`src/rtl/rca4_frame_acc_pkg.sv`:
```
`default_nettype none
// ============================================================================
//  Module      : rca4_frame_acc_pkg
//  Description : Shared types and constants for the rca4 frame accumulator.
//                Provides the frame FSM state enum, the accumulator width and
//                the saturation value used by the optional saturating build.
//  Revision    : 1.0  initial release
// ============================================================================
package rca4_frame_acc_pkg;

    localparam int ACC_W = 4;
    localparam logic [ACC_W-1:0] ACC_MAX = 4'hF;

    typedef enum logic [0:0] {
        ACCUM = 1'b0,
        DONE  = 1'b1
    } state_t;

endpackage : rca4_frame_acc_pkg
`default_nettype wire

```
`src/rtl/rca4.sv`:
```
`default_nettype none
// ============================================================================
//  Module      : rca4
//  Description : 4-bit combinational ripple-carry adder built from four full
//                adders.
//  Ports       : a, b  - 4-bit addends
//                ci    - carry in
//                s     - 4-bit sum
//                co    - carry out of bit 3
//  Revision    : 1.0  initial release
// ============================================================================
module rca4 (
    input  logic [3:0] a,
    input  logic [3:0] b,
    input  logic       ci,
    output logic [3:0] s,
    output logic       co
);

    logic [4:0] w_c;

    assign w_c[0] = ci;

    for (genvar i = 0; i < 4; i++) begin : g_bit
        assign s[i]     = a[i] ^ b[i] ^ w_c[i];
        assign w_c[i+1] = (a[i] & b[i]) | (a[i] & w_c[i]) | (b[i] & w_c[i]);
    end

    assign co = w_c[4];

endmodule : rca4
`default_nettype wire

```
`src/rtl/rca4_frame_acc.sv`:
```
`default_nettype none
// ============================================================================
//  Module      : rca4_frame_acc
//  Description : Streaming frame accumulator. Sums NUM_OPS 4-bit operands per
//                frame through one rca4 (carry-in tied low), counts carry-out
//                events in a saturating counter and holds the result on a
//                valid/ready output until it is taken.
//  Parameters  : NUM_OPS - operands per frame (>= 1)
//                OVF_W   - width of the carry-event counter
//  Ports       : clk, rst             - clock, synchronous active-high reset
//                in_valid/in_ready    - operand handshake
//                in_data              - 4-bit unsigned operand
//                out_valid/out_ready  - result handshake
//                out_sum              - frame sum
//                out_carries          - saturating carry-out count
//  Build macro : RCA4_FRAME_ACC_SAT_EN - sum saturates at 4'hF on carry-out
//                instead of wrapping modulo 16.
//  Revision    : 1.0  initial release
// ============================================================================
module rca4_frame_acc
    import rca4_frame_acc_pkg::*;
#(
    parameter int NUM_OPS = 8,
    parameter int OVF_W   = 4
) (
    input  logic             clk,
    input  logic             rst,
    input  logic             in_valid,
    output logic             in_ready,
    input  logic [3:0]       in_data,
    output logic             out_valid,
    input  logic             out_ready,
    output logic [3:0]       out_sum,
    output logic [OVF_W-1:0] out_carries
);

    localparam int CNT_W = (NUM_OPS > 1) ? $clog2(NUM_OPS) : 1;
    localparam logic [CNT_W-1:0] c_cnt_last = CNT_W'(NUM_OPS - 1);
    localparam logic [OVF_W-1:0] c_ccnt_max = {OVF_W{1'b1}};

    state_t             r_state;
    state_t             w_state_next;
    logic [ACC_W-1:0]   r_acc;
    logic [CNT_W-1:0]   r_cnt;
    logic [OVF_W-1:0]   r_ccnt;
    logic [ACC_W-1:0]   w_sum;
    logic [ACC_W-1:0]   w_acc_next;
    logic               w_co;
    logic               w_accept;
    logic               w_release;

    rca4 u_rca4 (
        .a  (r_acc),
        .b  (in_data),
        .ci (1'b0),
        .s  (w_sum),
        .co (w_co)
    );

`ifdef RCA4_FRAME_ACC_SAT_EN
    // Any carry-out means the true sum exceeded 15; pin the sum at full scale.
    assign w_acc_next = w_co ? ACC_MAX : w_sum;
`else
    assign w_acc_next = w_sum;
`endif

    // Handshake outputs depend only on the state register, so neither ready
    // has a combinational path from in_valid or out_ready.
    assign in_ready    = (r_state == ACCUM);
    assign out_valid   = (r_state == DONE);
    assign out_sum     = r_acc;
    assign out_carries = r_ccnt;

    always_comb begin
        w_state_next = r_state;
        w_accept     = 1'b0;
        w_release    = 1'b0;
        case (r_state)
            ACCUM: begin
                w_accept = in_valid;
                if (in_valid && (r_cnt == c_cnt_last)) begin
                    w_state_next = DONE;
                end
            end
            DONE: begin
                w_release = out_ready;
                if (out_ready) begin
                    w_state_next = ACCUM;
                end
            end
            default: w_state_next = ACCUM;
        endcase
    end

    always_ff @(posedge clk) begin
        if (rst) begin
            r_state <= ACCUM;
        end else begin
            r_state <= w_state_next;
        end
    end

    always_ff @(posedge clk) begin
        if (rst) begin
            r_acc  <= '0;
            r_cnt  <= '0;
            r_ccnt <= '0;
        end else if (w_accept) begin
            r_acc <= w_acc_next;
            if (w_co && (r_ccnt != c_ccnt_max)) begin
                r_ccnt <= r_ccnt + OVF_W'(1);
            end
            if (r_cnt == c_cnt_last) begin
                r_cnt <= '0;
            end else begin
                r_cnt <= r_cnt + CNT_W'(1);
            end
        end else if (w_release) begin
            // Counter was already cleared on the last accept of the frame.
            r_acc  <= '0;
            r_ccnt <= '0;
        end
    end

endmodule : rca4_frame_acc
`default_nettype wire

```
`config.mk`:
```
export PLATFORM = ihp-sg13g2
export DESIGN_NAME = rca4_frame_acc
export DESIGN_NICKNAME = d
export VERILOG_FILES = /design/src/rtl/rca4_frame_acc_pkg.sv /design/src/rtl/rca4.sv /design/src/rtl/rca4_frame_acc.sv
export SDC_FILE = /design/constraint.sdc
export NUM_CORES = 1
export LEC_CHECK = 0
export BUFFER_PORTS_ARGS = -buffer_cell sg13g2_buf_2
export CORE_MARGIN = 20
export CORE_UTILIZATION = 35
export CTS_CLUSTER_SIZE = 7
export DETAILED_ROUTE_END_ITERATION = 12
export GPL_ROUTABILITY_DRIVEN = 0
export PLACE_DENSITY_LB_ADDON = 0.12
export SYNTH_ARGS = -nofsm -noshare
export SYNTH_HDL_FRONTEND = slang
export SYNTH_SLANG_ARGS = --single-unit
```
`constraint.sdc`:
```
create_clock -name clk -period 2 [get_ports clk]
set_input_delay 0.2 -clock clk [delete_from_list [all_inputs] [get_ports clk]]
set_output_delay 0.2 -clock clk [all_outputs]
set_load 0.1 [all_outputs]
```
==> flow_summary_export.csv <==
group,metric,value,unit
route,first_pass_iters,4,
yosys,ys_ff_latch,12,
cells_and_area,n_antenna_cell,0,
yosys,synth_area,1444,um2
global_routing,track_usage,0.03770,
outcome,status,"completed",
setup_path,arrival,1.29,ns
setup_path,startpoint,"out_sum[0]",
route,routedWlPerCell,20.80,um
sta,finalSetupTns,0,ns
clock_network,hold_buffers,0,
yosys,syn-instance-count,100,
clock_network,post_cts.resized_instances,0,
die,die_area,10860,um2
cells_and_area,n_fill_cell,259,
route,drt-vias-per-instance,5.780,
global_routing,grt_pass1_wl,4.377,mm
route,drc,0,
sta,fin_skew,0.01016,ns
setup_path,cp_slowest_cell,"a221oi_1",
die,die_height,104.2,um
clock_network,clock-sinks,12,
power_and_ir_drop,p_leak,136.4,nW
setup_path,cp_max_fo,6,
route,drt-total-wl,2.745,mm
setup_path,reg2reg_depth,5,
die,core_area,3861,um2
cells_and_area,drive_gt1_frac,0.1591,
setup_path,crit_chain,"a21o_1 -> a221oi_1 -> o21ai_1 -> a221oi_1 -> a21o_1",
yosys,yosys_most_used_dff,"dfrbpq_1",
clock_network,clk_path_buf_depth,2,
clock_network,cts-root-buf,"buf_2",
route,wl_metal2,1.404,mm
die,start_util,0.3741,
power_and_ir_drop,power,0.5109,mW
global_routing,overflow,0,
global_routing,antenna_found_initial,0,
setup_path,rrSetupSlack,0.77,ns
global_routing,grt_max_degree,9,
die,core.rowCount,16,
sta,finalHoldViolCount,0,
clock_network,clk_latency,0.18,ns
global_routing,grt_pass1_vias,765,
cells_and_area,fin_nets,142,
sta,drv_fanout,0,
sta,fmax,0.8136,GHz
power_and_ir_drop,ir_worst_vdd,0.002719,V
setup_path,endpoint_kind,"register",
sta,finalSetupViolCount,0,
yosys,ys_warn_count,1,
clock_network,clk_pin_slew,0.07,ns
cells_and_area,finalNonFillerCells,132,
route,wl_metal4,14,um
placed_design,place_hpwl,2.154,mm
hold_path,min_to,"out_sum[0]",
setup_path,critPathBufInv,0,
clock_network,cts_buffers,3,
clock_network,cts_tree,"done",
yosys,syn_area_per_cell,14.44,um2
sta,fin_crit_sh,0.6146,
sta,finalMaxSlewViolations,0,
setup_path,r2r-end,"out_carries[2]",
setup_path,cpPeakStageDelay,0.24,ns
cells_and_area,syn_to_final_growth,18.47,%
setup_path,cp.required,2.06,ns
sta,rsz0062_at_grt,"false",
sta,slew_headroom,0.8962,
placed_design,port_buffers,17,
power_and_ir_drop,power_density,298.6,nW/um2
yosys,seq_area_frac_synth,0.4070,
setup_path,cpLargestDelayFamily,"compound AO/OA/AOI/OAI gates",
hold_path,hold_depth,2,
hold_path,worstHoldStart,"rst",
clock_network,post-cts-setup-buffers,0,
setup_path,cp-start-kind,"register",
route,wl_metal3,1.326,mm
flow_run,maxCapViolCount,0,
clock_network,htree_levels,1,
yosys,synth.distinct_cells,26,
route,drt_iter0_drc,20,
sta,tightest_slew,0.2603,ns
setup_path,worst-setup-path-type,"register to register",
die,io_pins,18,
sta,period_minus_slack,1.229,ns
setup_path,reg2reg_from,"out_sum[0]",
hold_path,hold_path.class,"input pin to register",
die,well_tap_count,0,
placed_design,post-place-cells,129,
die,die_w,104.2,um
route,ant_nets,0,
route,via_count,763,
-- power by group --
group          internal, mW  switching, mW  total (mW)
registers             0.336        0.00807       0.344
logic                0.0259         0.0603      0.0861
clock network        0.0301         0.0501      0.0804
-- stage by stage --
stage	utilization	cell area [um2]	worst slack, ns	hold slack [ns]
after floorplan	-	1524	0.5865	0.2910
after global placement	0.4361	1684	0.7725	0.3277
after detailed placement	0.4361	1684	0.7310	0.3314
after CTS	0.4431	1711	0.7701	0.1975
after global routing	0.4431	1711	0.6532	0.1995
final	0.4431	1711	0.7708	0.2010
-- cells in the final DEF (no fill, tap or decap) --
cell / synthesis / layout
a21o_1: 6 / 6
a21oi_1: 6 / 6
a221oi_1: 6 / 6
a22oi_1: 1 / 1
and2_1: 1 / 1
and3_1: 4 / 4
buf_1: 1 / 3
buf_2: 1 / 20
dfrbpq_1: 12 / 12
inv_1: 6 / 6
mux2_1: 1 / 1
nand2_1: 8 / 8
nand2b_1: 1 / 1
nand3_1: 6 / 6
nand3b_1: 3 / 3
nand4_1: 1 / 1
nor2_1: 14 / 14
nor2b_1: 2 / 2
nor3_1: 7 / 7
nor4_1: 1 / 1
o21ai_1: 3 / 3
or2_1: 2 / 2
or2_2: 1 / 1
tiehi: 1 / 12
xnor2_1: 2 / 2
xor2_1: 3 / 3
-- cells by family after synthesis --
| group | count (synthesis) | synth area share |
|---|---|---|
| simple gates | 51 | 0.3141 |
| other cells | 1 | 0.005025 |
| compound gates | 22 | 0.1771 |
| buf+inv | 8 | 0.03392 |
| xor+xnor | 5 | 0.05025 |
| flops | 12 | 0.4070 |
| mux | 1 | 0.01256 |
-- state kept, by name, indices dropped and copies added (netlist names) --
name         count
out_valid        1
r_cnt            3
out_sum          4
out_carries      4
-- area by class of cell --
cell class                      instances  area (um2)  area share
Multi-Input combinational cell         79       800.2      0.4677
Sequential cell                        12       587.9      0.3436
Timing Repair Buffer                   20       176.0      0.1029
Tie cell                               12       87.09     0.05090
Inverter                                6       32.66     0.01909
Clock buffer                            3       27.22     0.01591
-- worst register-to-register path: stages, from the launching register on --
cell	delay [ns]
dfrbpq_1	0.23
a21o_1	0.14
a221oi_1	0.24
o21ai_1	0.21
a221oi_1	0.18
a21o_1	0.10
-- per-layer routing --
metal,GRT usage,share of wire,up-vias
Metal1,-,-,415
Metal2,0.09199,0.51,340
Metal3,0.06256,0.48,8
Metal5,0,0,-
Metal4,0,0.0051,0
-- synthesized netlist by cell type (3+ instances only) --
master | count | area (um2)
nand2_1 | 8 | 58.06
nor2_1 | 14 | 101.6
nand3b_1 | 3 | 38.10
a21oi_1 | 6 | 54.43
a221oi_1 | 6 | 87.09
dfrbpq_1 | 12 | 587.9
and3_1 | 4 | 50.80
nor3_1 | 7 | 63.50
a21o_1 | 6 | 76.20
nand3_1 | 6 | 54.43
inv_1 | 6 | 32.66
o21ai_1 | 3 | 27.22
xor2_1 | 3 | 43.55
-- how the worst max path moves through the flow --
stage	to	slack [ns]	cells past startpoint
floorplan	out_sum[0]	0.59	4
global placement	out_carries[1]	0.77	6
detailed placement	out_carries[2]	0.73	6
CTS	out_carries[2]	0.77	5
global route	out_carries[2]	0.65	5
finish	out_carries[2]	0.77	5
Power figures use the tool's default switching activity.
